### src/rtl/mem_pkg.sv
// mem_pkg: state encoding and widths shared by the data-memory controller and its users.
package mem_pkg;
  localparam logic [1:0] ST_IDLE = 2'd0;
  localparam logic [1:0] ST_REQ  = 2'd1;
  localparam logic [1:0] ST_DONE = 2'd2;
  localparam int MEM_ADDR_W = 15;
  localparam int DATA_W = 16;
  localparam logic [DATA_W-1:0] ERR_RDATA = 16'h0000;
endpackage

### src/rtl/data_mem_ctrl.sv
// data_mem_ctrl: memory-stage controller running one req/ack data-memory transaction per LW/SW,
// stalling the core until it completes and flagging misalignment, conflicting controls and ack timeout.
module data_mem_ctrl
  import mem_pkg::*;
#(
  parameter int TIMEOUT = 15
) (
  input  logic                  clk,
  input  logic                  rst_n,
  input  logic                  mem_read,
  input  logic                  mem_write,
  input  logic [15:0]           addr,
  input  logic [DATA_W-1:0]     wdata,
  output logic                  stall,
  output logic [DATA_W-1:0]     rdata_out,
  output logic                  rdata_valid,
  output logic                  err,
  output logic                  mem_req,
  output logic                  mem_we,
  output logic [MEM_ADDR_W-1:0] mem_addr,
  output logic [DATA_W-1:0]     mem_wdata,
  input  logic                  mem_ack,
  input  logic [DATA_W-1:0]     mem_rdata
);
  localparam logic [7:0] CNT_LAST = 8'(TIMEOUT - 1);
  logic [1:0]            state_q, state_d;
  logic [7:0]            cnt_q, cnt_d;
  logic                  we_q, we_d;
  logic [MEM_ADDR_W-1:0] maddr_q, maddr_d;
  logic [DATA_W-1:0]     wdata_q, wdata_d;
  logic [DATA_W-1:0]     rdata_q, rdata_d;
  logic                  err_q, err_d;
  logic                  request, legal;
  assign request = mem_read | mem_write;
  assign legal = (mem_read ^ mem_write) & ~addr[0];
  always_comb begin
    state_d = state_q;
    cnt_d = cnt_q;
    we_d = we_q;
    maddr_d = maddr_q;
    wdata_d = wdata_q;
    rdata_d = rdata_q;
    err_d = err_q;
    if (state_q == ST_IDLE) begin
      if (request && legal) begin
        we_d = mem_write;
        maddr_d = addr[15:1];
        wdata_d = wdata;
        cnt_d = '0;
        state_d = ST_REQ;
      end else if (request) begin
        err_d = 1'b1;
        rdata_d = ERR_RDATA;
        state_d = ST_DONE;
      end
    end else if (state_q == ST_REQ) begin
      if (mem_ack) begin
        rdata_d = we_q ? rdata_q : mem_rdata;
        state_d = ST_DONE;
      end else if (cnt_q == CNT_LAST) begin
        err_d = 1'b1;
        rdata_d = ERR_RDATA;
        state_d = ST_DONE;
      end else begin
        cnt_d = cnt_q + 8'd1;
      end
    end else begin
      state_d = ST_IDLE;
    end
  end
  always_ff @(posedge clk or negedge rst_n) begin
    if (!rst_n) begin
      state_q <= ST_IDLE;
      cnt_q <= '0;
      we_q <= 1'b0;
      maddr_q <= '0;
      wdata_q <= '0;
      rdata_q <= ERR_RDATA;
      err_q <= 1'b0;
    end else begin
      state_q <= state_d;
      cnt_q <= cnt_d;
      we_q <= we_d;
      maddr_q <= maddr_d;
      wdata_q <= wdata_d;
      rdata_q <= rdata_d;
      err_q <= err_d;
    end
  end
  // mem_req decodes straight from state so an async reset drops it without waiting for a clock
  assign mem_req = state_q == ST_REQ;
  assign stall = (state_q == ST_IDLE && request) || state_q == ST_REQ;
  assign rdata_valid = state_q == ST_DONE;
  assign rdata_out = rdata_q;
  assign err = err_q;
  assign mem_we = we_q;
  assign mem_addr = maddr_q;
  assign mem_wdata = wdata_q;
endmodule
### config.mk
export PLATFORM = asap7
export DESIGN_NAME = data_mem_ctrl
export DESIGN_NICKNAME = d
export VERILOG_FILES = /design/src/rtl/mem_pkg.sv /design/src/rtl/data_mem_ctrl.sv
export SDC_FILE = /design/constraint.sdc
export NUM_CORES = 1
export LEC_CHECK = 0
export ABC_AREA = 1
export ABC_CLOCK_PERIOD_IN_PS = 300
export BUFFER_PORTS_ARGS = -buffer_cell BUFx2_ASAP7_75t_R
export CAP_MARGIN = 40
export CORE_MARGIN = 1
export CORE_UTILIZATION = 54
export CORNER = TC
export CTS_CLUSTER_SIZE = 20
export DETAILED_ROUTE_END_ITERATION = 12
export PLACE_DENSITY = 0.82
export RECOVER_POWER = 25
export SLEW_MARGIN = 20
export SYNTH_ARGS = -nofsm -noshare
export SYNTH_HDL_FRONTEND = slang
export SYNTH_SLANG_ARGS = --single-unit
### constraint.sdc
# times in ps, capacitances in fF
create_clock -name clk -period 300 [get_ports clk]
set_input_delay 60 -clock clk [delete_from_list [all_inputs] [get_ports clk]]
set_output_delay 60 -clock clk [all_outputs]
set_load 2 [all_outputs]
==> results.json, run 1 <==
{
  "status": "finished, final reports clean",
  "clock_path_buffers": 2,
  "cts-buffers-inserted": 9,
  "synth_cell_types": 25,
  "grt_usage": 0.0927,
  "grt_pass1_vias": 3605,
  "gp_congestion": 0.571,
  "ys_async_sr_fraction": 1.00,
  "p_leak_nw": 43.1,
  "top_layer": "M5",
  "clkSinkCount": 59,
  "synth_ff_type": "DFFASRHQNx1",
  "synth.avg_cell_area_um2": 0.139,
  "final_area_um2": 63.4,
  "fillerInstances": 481,
  "root_buffer": "BUFx2",
  "slew_headroom": 0.179,
  "dr.first_iter.drc_count": 80,
  "antenna_left": 0,
  "netlist_area_um2": 49.5,
  "dr.pass1.iters": 3,
  "h-tree-depth": 3,
  "cts_tree": "done",
  "coreArea_um2": 89.8,
  "ios": 105,
  "min_path_type": "in2reg",
  "cts.reportedPaths.clkPinSlew_ps": 35,
  "rsz0062_at_grt": "false",
  "yosys_warnings": 1,
  "worstMarginPinSlew_ps": 263,
  "power_density_nw_per_um2": 20500,
  "path_cells": "NAND2x2 -> NOR2x2 -> NAND2x2 -> BUFx3 -> AO21x1",
  "slew_viol_final": 0,
  "synthTopCellsByArea": "DFFASRHQNx1, AND3x1, OAI21x1",
  "timing.final.crit_share": 0.958,
  "row_count": 35,
  "cp_max_fo": 33,
  "wl_m3_um": 469,
  "crit_slowest_cell": "DFFASRHQNx1",
  "initial_core_util": 0.551,
  "hold_ws_ps": 22.5,
  "drv_cap": 0,
  "drive_gt1_frac": 0.320,
  "die_area_um2": 134,
  "setup_viol": 0,
  "wl_m2_um": 324,
  "max_stage_delay_ps": 89,
  "peakVddDrop_mv": 7.34,
  "antennaDiodeCount": 0,
  "startpoint_type": "flop",
  "critPathKind": "reg2reg",
  "hold_buffers": 0,
  "synth_cells": 355,
  "path_buf_inv": 1,
  "route.m4.wl_um": 113,
  "placed_area_um2": 60.9,
  "post-place-ws_ps": -0.574,
  "avgViaCountPerCell": 6.07,
  "nNetsFinal": 582,
  "io_buffers": 104,
  "setup_slack_ps": 12.7,
  "fin_skew_ps": 5.45,
  "grt_max_degree": 60,
  "grt_pass1_wl_mm": 1.62,
  "die_height_um": 11.6,
  "die_x_um": 11.6,
  "crit_path_end_kind": "flop",
  "worstSkewPairLatency_ps": 62,
  "drc": 0,
  "finalWirelength_um": 969,
  "critPathMostFrequentCell": "NAND2x2",
  "synth_top_area_cell": "DFFASRHQNx1",
  "vias": 3669,
  "crit_family": "flip-flops",
  "synth_top_area_frac": 0.452,
  "routedWlPerCell_um": 1.60,
  "finalHoldViolCount": 0,
  "place_hpwl_um": 738,
  "critical_path_arrival_ps": 332,
  "synth_seq_area_share": 0.452,
  "crit_required_ps": 345,
  "syn_to_final_growth_pct": 28.2,
  "fin_crit_ps": 287,
  "post_cts_resized": 0,
  "max_freq_mhz": 3480,
  "yosys_register_bits": 59,
  "grt_overflow": 0
}
[final cells by class]
type | instances | area, µm² | share of cell area
tie | 59 | 2.58 | 0.0407
sequential | 59 | 22.4 | 0.353
clock buffer | 12 | 1.24 | 0.0196
timing repair buffer | 125 | 9.52 | 0.150
inverter | 62 | 2.76 | 0.0435
multi-input combinational | 213 | 22.5 | 0.355
tap | 70 | 2.04 | 0.0322
clock inverter | 4 | 0.365 | 0.00575
[worst register-to-register path: stages (launching register included)]
cell         delay (ps)
DFFASRHQNx1          89
NAND2x2              44
NOR2x2               24
NAND2x2              22
BUFx3                49
AO21x1               43
[cells in the final DEF, fill, tap and decap left out]
cell,netlist,layout
NAND2x2,14,14
INVx5,0,1
OAI21x1,32,32
OR3x1,2,2
BUFx10,0,2
AO21x1,38,38
DFFASRHQNx1,59,59
TIEHIx1,1,59
BUFx2,14,114
INVx1,59,59
INVx2,3,3
OA21x2,1,1
BUFx6f,0,2
INVx3,0,2
XNOR2x2,1,1
AND2x2,6,6
NAND2x1,23,23
NAND3x1,18,18
XOR2x2,1,1
BUFx3,3,18
BUFx8,0,1
AOI21x1,7,7
NAND3x2,1,1
AND3x1,49,49
NOR2x2,3,3
NOR2x1,16,16
NOR3x1,1,1
INVx6,0,1
[routing by layer]
metal,track usage,vias up
M4,0.0425,77
M5,0.0376,0
M2,0.193,1940
M7,0,-
M3,0.184,230
M1,-,1422
M6,0,0
[power breakdown]
part / internal (mW) / switching [mW] / leakage (nW)
Clock: 0.0759 / 0.0922 / 1.90
Combinational: 0.288 / 0.433 / 31.7
Sequential: 0.360 / 0.0476 / 9.53
[synth_stat cells (2+ instances only)]
cell type	number
AND2x2	6
AND3x1	49
AO21x1	38
AOI21x1	7
BUFx2	14
BUFx3	3
DFFASRHQNx1	59
INVx1	59
INVx2	3
NAND2x1	23
NAND2x2	14
NAND3x1	18
NOR2x1	16
NOR2x2	3
OAI21x1	32
OR3x1	2
[path summary, 6_finish.rpt]
check	start	to	slack, ps	cells past startpoint
setup / recovery	state_q[0]	mem_addr[7]	13	5
hold / removal	wdata[8]	mem_wdata[8]	22	3
setup reg to reg	state_q[0]	mem_addr[7]	13	5
hold reg to reg	cnt_q[3]	cnt_q[3]	64	1
max in group asynchronous	rst_n	rdata_out[13]	184	2
min in group asynchronous	rst_n	mem_wdata[5]	56	2
[kinds of logic (layout without fill, tap and decap cells)]
logic type / after synthesis / in the layout / synth area share
flip-flops: 59 / 59 / 0.452
other: 1 / 59 / 0.000884
AND/OR/NAND/NOR: 133 / 133 / 0.287
buffers and inverters: 82 / 203 / 0.0917
XOR/XNOR: 2 / 2 / 0.00649
AO/OA/AOI/OAI: 78 / 78 / 0.161
[what timing repair did]
action,4_1_cts,5_1_grt
setup buffers,4,6
setup endpoints to repair,11,26
pin swaps,1,1
[through the flow]
step                cells  power, mW  setup TNS, ps   util
global route          604       1.35              0  0.706
global placement      578       1.09              0  0.678
detailed placement    578       1.10         -0.574  0.678
CTS                   598       1.29              0  0.701
finish                604       1.30              0  0.706
floorplan             413      0.947              0      -
[flip-flops by register name, indices dropped and copies added, names as in the netlist]
signal     flops
mem_wdata     16
state_q        2
err            1
rdata_out     16
cnt_q          8
mem_we         1
mem_addr      15
Power figures use the tool's default switching activity.
==> run 2: changes to the inputs <==
--- a/config.mk
+++ b/config.mk
@@ -6,15 +6,15 @@
 export NUM_CORES = 1
 export LEC_CHECK = 0
 export ABC_AREA = 1
-export ABC_CLOCK_PERIOD_IN_PS = 300
+export ABC_CLOCK_PERIOD_IN_PS = 240
 export BUFFER_PORTS_ARGS = -buffer_cell BUFx2_ASAP7_75t_R
 export CAP_MARGIN = 40
 export CORE_MARGIN = 1
-export CORE_UTILIZATION = 54
+export CORE_UTILIZATION = 49
 export CORNER = TC
 export CTS_CLUSTER_SIZE = 20
 export DETAILED_ROUTE_END_ITERATION = 12
-export PLACE_DENSITY = 0.82
+export PLACE_DENSITY = 0.79
 export RECOVER_POWER = 25
 export SLEW_MARGIN = 20
 export SYNTH_ARGS = -nofsm -noshare
==> constraint.sdc (replaced) <==
# times in ps, capacitances in fF
create_clock -name clk -period 240 [get_ports clk]
set_input_delay 48 -clock clk [delete_from_list [all_inputs] [get_ports clk]]
set_output_delay 48 -clock clk [all_outputs]
set_load 2 [all_outputs]
==> run 2 against run 1 <==
Effect of this change:
- the flow now finishes with violations (setup timing)
- setup slack got worse by 36 ps
- largest cell class unchanged
- die area rose by 8.4%
- utilization rose by 1.8 points
- critical path depth rose by 2
- sequential power rose by 23%
- sequential cell count did not move
- critical endpoint is now rdata_out[7]
- count of clock-buffer cells in the layout did not move
- wire length rose by 17%
- via count rose by 5.4%
- final cell count rose by 6.5%
- register-to-register slack got worse by 36 ps
==> results.json, run 2 (synthesized netlist as in run 1, its figures left out) <==
{
  "nNetsFinal": 619,
  "fillerInstances": 471,
  "post-place-ws_ps": -18.3,
  "min_from": "addr[10]",
  "syn_to_final_growth_pct": 42.2,
  "crit_path_end_kind": "flop",
  "fin_skew_ps": 5.87,
  "peakVddDrop_mv": 10.5,
  "seqCellArea_um2": 22.4,
  "slew_headroom": 0.631,
  "max_stage_delay_ps": 71,
  "reg2reg_from": "state_q[1]",
  "setup_slack_ps": -23.5,
  "clock_path_buffers": 2,
  "place_hpwl_um": 806,
  "drv_cap": 0,
  "h-tree-depth": 3,
  "placed_area_um2": 63.8,
  "r2r_cells": 7,
  "cts-buffers-inserted": 9,
  "route.m4.wl_um": 135,
  "multiInputGateArea_um2": 24.3,
  "row_count": 36,
  "top_layer": "M5",
  "clkSinkCount": 59,
  "wl_m3_um": 582,
  "grt_max_degree": 33,
  "die_height_um": 12.0,
  "dr.pass1.iters": 4,
  "coreArea_um2": 97.1,
  "worstMarginPinSlew_ps": 118,
  "grt_pass1_wl_mm": 1.78,
  "cp_max_fo": 20,
  "grt_usage": 0.0945,
  "fin_crit_ps": 263,
  "antenna_left": 0,
  "setup_viol": 61,
  "final_common_cell": "BUFx2",
  "grt_pass1_vias": 3756,
  "vias": 3866,
  "timing.final.crit_share": 1.10,
  "p_leak_nw": 53.8,
  "wl_m2_um": 347,
  "final_area_um2": 70.3,
  "startpoint_type": "flop",
  "worstSkewPairLatency_ps": 63,
  "root_buffer": "BUFx2",
  "antennaDiodeCount": 0,
  "ios": 105,
  "drc": 0,
  "finalHoldViolCount": 0,
  "crit_slowest_cell": "DFFASRHQNx1",
  "finalWirelength_mm": 1.13,
  "power_density_nw_per_um2": 26200,
  "min_path_type": "in2reg",
  "cts_tree": "done",
  "crit_start": "state_q[1]",
  "path_cells": "BUFx3 -> NAND2x2 -> BUFx3 -> BUFx6f -> AND3x1 -> NAND3x2 -> NAND2x2",
  "violations": "setup timing",
  "avgViaCountPerCell": 6.01,
  "initial_core_util": 0.509,
  "final_cell_mix": "BUFx2, DFFASRHQNx1, TIEHIx1",
  "die_area_um2": 145,
  "die_x_um": 12.0,
  "rsz0062_at_grt": "true",
  "hold_depth": 3,
  "slew_viol_final": 0,
  "critical_path_arrival_ps": 308,
  "max_freq_mhz": 3800,
  "drive_gt1_frac": 0.396,
  "dr.first_iter.drc_count": 74,
  "crit_required_ps": 284,
  "grt_overflow": 0,
  "cts.reportedPaths.clkPinSlew_ps": 35,
  "io_buffers": 104,
  "gp_congestion": 0.548,
  "routedWlPerCell_um": 1.76,
  "status": "complete, but fails checks",
  "critPathKind": "reg2reg"
}
[run 2: cell types whose count changed in the layout (fill, tap and decap cells not counted), moves of 3 or more]
cell     delta
NOR2x1      -3
BUFx12f     +4
BUFx6f     +18
NAND3x1    -11
BUFx3      +14
NOR2x2      +3
NAND3x2    +11
[run 2: final cells by class]
cell class / instances / share of cell area
Tap cell: 72 / 0.0299
Multi-Input combinational cell: 213 / 0.346
Timing Repair Buffer: 162 / 0.207
Clock buffer: 12 / 0.0176
Sequential cell: 59 / 0.318
Inverter: 62 / 0.0400
Clock inverter: 4 / 0.00518
Tie cell: 59 / 0.0367
[run 2: worst paths after layout]
check / to / slack, ps
max: rdata_out[7] / -23
min: mem_addr[9] / 9
max reg2reg: rdata_out[7] / -23
min reg2reg: rdata_out[9] / 64
max in group asynchronous: rdata_out[5] / 114
min in group asynchronous: cnt_q[3] / 17
[run 2: timing repair]
item	in CTS	in global routing
pin swaps	62	20
setup buffers	11	4
endpoints found under the setup margin	59	61
resized for setup	45	21
hold buffers	1	1
cloned	4	4
hold endpoints to repair	16	8
[run 2: per-stage QoR]
stage | TNS (ps) | instances | total power, mW | hold slack [ps] | util
CTS | -562 | 637 | 1.79 | 1.03 | 0.709
floorplan | -474 | 413 | 1.19 | 26.8 | -
detailed placement | -741 | 606 | 1.49 | 60.8 | 0.657
global route | -1431 | 643 | 1.91 | 4.49 | 0.724
finish | -1003 | 643 | 1.84 | 9.10 | 0.724
global placement | -540 | 606 | 1.47 | 60.0 | 0.657
[run 2: routing by layer]
metal / vias up / GRT usage
M4: 68 / 0.0372
M5: 0 / 0.0390
M1: 1486 / -
M7: - / 0
M6: 0 / 0
M2: 2046 / 0.191
M3: 266 / 0.196
[run 2: power by group]
part / internal (mW) / total [mW] / switching (mW)
logic: 0.496 / 1.13 / 0.636
registers: 0.450 / 0.502 / 0.0519
clock network: 0.0949 / 0.211 / 0.116
total: 1.04 / 1.84 / 0.804
[run 2: critical path, delay by kind of cell (launching register included)]
kind                   cells  cell delay, ps
AND/OR/NAND/NOR            4              89
flip-flops                 1              71
buffers and inverters      3              80
==> run 3: changes to the inputs <==
--- a/config.mk
+++ b/config.mk
@@ -5,16 +5,16 @@
 export SDC_FILE = /design/constraint.sdc
 export NUM_CORES = 1
 export LEC_CHECK = 0
-export ABC_AREA = 1
+export ABC_AREA = 0
 export ABC_CLOCK_PERIOD_IN_PS = 240
 export BUFFER_PORTS_ARGS = -buffer_cell BUFx2_ASAP7_75t_R
 export CAP_MARGIN = 40
 export CORE_MARGIN = 1
-export CORE_UTILIZATION = 49
+export CORE_UTILIZATION = 47
 export CORNER = TC
 export CTS_CLUSTER_SIZE = 20
 export DETAILED_ROUTE_END_ITERATION = 12
-export PLACE_DENSITY = 0.79
+export PLACE_DENSITY = 0.78
 export RECOVER_POWER = 25
 export SLEW_MARGIN = 20
 export SYNTH_ARGS = -nofsm -noshare
==> run 3 against run 2 <==
Effect of this change:
- the run still ends with setup timing unresolved
- critical path type unchanged
- critical endpoint is now cnt_q[5]
- non-clock buffer count decreased by 16
- sequential cell count unchanged
- final cell count decreased by 14%
- combinational power decreased by 41%
- register-to-register slack improved by 9 ps
==> results.json, run 3 <==
{
  "status": "complete, but fails checks",
  "violations": "setup timing",
  "synth_common_cells": "DFFASRHQNx1, INVx1, AO21x1",
  "setup_viol": 26,
  "grt_overflow": 0,
  "max_freq_mhz": 3940,
  "synth_top_area_frac": 0.558,
  "synth_fa_ha_area_frac": 0.00328,
  "die_area_um2": 126,
  "grt_pass1_vias": 3214,
  "startpoint_type": "flop",
  "rsz0062_at_grt": "true",
  "p_leak_nw": 44.4,
  "clkPwrFrac": 0.143,
  "worstMarginPinSlew_ps": 206,
  "yosys.area_share.simple": 0.178,
  "vias": 3316,
  "antenna_left": 0,
  "p_sw_uw": 479,
  "synth_comb_area_leader": "simple AND/OR/NAND/NOR gates",
  "die_height_um": 11.2,
  "power_density_nw_per_um2": 23200,
  "h-tree-depth": 3,
  "worstSkewPairLatency_ps": 61,
  "utilization": 0.701,
  "antennaDiodeCount": 0,
  "netlist_area_um2": 40.1,
  "cp_max_fo": 5,
  "synth_top_area_cell": "DFFASRHQNx1",
  "critPathKind": "reg2reg",
  "yosys_register_bits": 59,
  "initial_core_util": 0.490,
  "grt_pass1_wl_mm": 1.50,
  "drc": 0,
  "crit_family": "simple AND/OR/NAND/NOR gates",
  "clkSinkCount": 59,
  "seq_power_share": 0.359,
  "max_stage_delay_ps": 64,
  "crit_slowest_cell": "DFFASRHQNx1",
  "path_cells": "AND4x1 -> AND4x2 -> OA21x2 -> BUFx6f -> OR3x1 -> AND3x1",
  "slew_headroom": 0.358,
  "synthTopCellsByArea": "DFFASRHQNx1, AO21x1, AND2x2",
  "wl_m3_um": 450,
  "ios": 105,
  "synth_seq_area_share": 0.558,
  "use_m3": 0.190,
  "fin_crit_ps": 254,
  "internal-power_uw": 850,
  "synth_most_common_cell": "DFFASRHQNx1",
  "place_hpwl_um": 661,
  "p_comb_frac": 0.498,
  "io_buffers": 104,
  "row_count": 33,
  "syn_to_final_growth_pct": 43.2,
  "hold_depth": 3,
  "m2_usage": 0.193,
  "slew_viol_final": 0,
  "coreArea_um2": 81.8,
  "dr.first_iter.drc_count": 110,
  "nNetsFinal": 537,
  "fin_total_pwr_mw": 1.33,
  "routedWlPerCell_um": 1.68,
  "grt_usage": 0.0934,
  "r2r_cells": 6,
  "use_m4": 0.0274,
  "route.m4.wl_um": 106,
  "root_buffer": "BUFx2",
  "synth_xor_area_frac": 0.00400,
  "cts-buffers-inserted": 9,
  "synth_cells": 279,
  "fin_skew_ps": 5.60,
  "final_common_cell": "BUFx2",
  "cts_tree": "done",
  "p_sw_frac": 0.361,
  "hold_ws_ps": 12.8,
  "die_x_um": 11.2,
  "path_buf_inv": 1,
  "synth_ff_type": "DFFASRHQNx1",
  "rrSetupSlack_ps": -14,
  "synth_compound_area_frac": 0.166,
  "crit_path_end_kind": "flop",
  "ys_async_sr_fraction": 1.00,
  "synth.avg_cell_area_um2": 0.144,
  "cts.reportedPaths.clkPinSlew_ps": 32,
  "crit_required_ps": 283,
  "min_path_type": "in2reg",
  "drv_cap": 0,
  "reg2reg_from": "cnt_q[6]",
  "timing.final.crit_share": 1.06,
  "grt.busiest_layer": "M2",
  "wl_m2_um": 297,
  "placed_area_um2": 53.5,
  "yosys_warnings": 1,
  "finalHoldViolCount": 0,
  "avgViaCountPerCell": 5.97,
  "hold_end": "rdata_out[5]",
  "final_area_um2": 57.4,
  "clock_path_buffers": 2,
  "final_cell_mix": "BUFx2, DFFASRHQNx1, TIEHIx1",
  "grt_max_degree": 46,
  "peakVddDrop_mv": 6.06,
  "rr_endpoint": "cnt_q[5]",
  "min_from": "mem_rdata[5]",
  "finalWirelength_um": 931,
  "gp_congestion": 0.526,
  "synth_cell_types": 26,
  "dr.pass1.iters": 4,
  "setup_slack_ps": -14.0,
  "critical_path_arrival_ps": 297,
  "drive_gt1_frac": 0.472
}
==> run 3: cell count changes after synthesis, sizes merged, moves of 8 or more <==
| cell | delta |
|---|---|
| AND3 | -31 |
| BUF | -8 |
| AO21 | +16 |
| AND2 | +31 |
| NAND3 | -19 |
| OAI21 | -26 |
| NOR2 | -16 |
| NAND2 | -33 |
==> run 3: power groups by stage <==
stage	clock network (mW)	registers (mW)	logic (mW)
3_3_place_gp	0	0.489	0.588
5_1_grt	0.201	0.483	0.694
3_5_place_dp	0	0.492	0.594
4_1_cts	0.191	0.478	0.642
6_report	0.189	0.478	0.662
2_1_floorplan	0	0.491	0.383
==> run 3: layout make-up <==
| cell class | instances | area [µm²] |
|---|---|---|
| clock inverter | 3 | 0.248 |
| fill | 446 | 24.4 |
| inverter | 56 | 2.48 |
| timing repair buffer | 146 | 11.9 |
| clock buffer | 13 | 1.18 |
| tap | 66 | 1.92 |
| sequential | 59 | 22.4 |
| tie | 59 | 2.58 |
| multi-input combinational | 153 | 14.7 |
==> run 3: metal layers <==
layer	part of all wire	vias up
M1	-	1231
M2	0.32	1737
M3	0.48	258
M4	0.11	90
M5	0.082	0
M6	0	0
M7	0	-
==> run 3: what timing repair did <==
item | 4_1_cts | 5_1_grt
gates cloned | 5 | 1
endpoints found under the hold margin | 14 | 5
setup buffers | 8 | 4
gates resized for setup | 14 | 16
pin swaps | 15 | 15
hold buffers | 1 | 1
setup endpoints to repair | 59 | 60
==> run 3: logic make-up after synthesis <==
group	count (synthesis)
fa+ha+maj	1
flops	59
other cells	1
buf+inv	68
simple gates	79
compound gates	70
xor+xnor	1
==> run 3: how the worst max path moves through the flow <==
stage | start | endpoint | slack [ps] | cells after the start
final | cnt_q[6] | cnt_q[5] | -14 | 6
after global routing | cnt_q[7] | cnt_q[5] | -21 | 6
after CTS | state_q[1] | rdata_valid | -13 | 4
after detailed placement | state_q[1] | rdata_out[13] | -20 | 5
after global placement | state_q[1] | rdata_out[11] | -14 | 5
after floorplan | cnt_q[0] | rdata_out[10] | -28 | 7
==> run 3: worst min-delay path: cells and delay by family <==
kind	cells	cell delay (ps)
buf+inv	1	15
compound gates	1	17
simple gates	1	14
==> run 3: metrics by stage <==
stage	instances	setup WS (ps)	setup TNS (ps)
5_1_grt	555	-20.5	-406
3_5_place_dp	520	-20.1	-557
3_3_place_gp	520	-14.4	-286
6_report	555	-14.0	-222
2_1_floorplan	337	-28.3	-433
4_1_cts	549	-12.6	-240
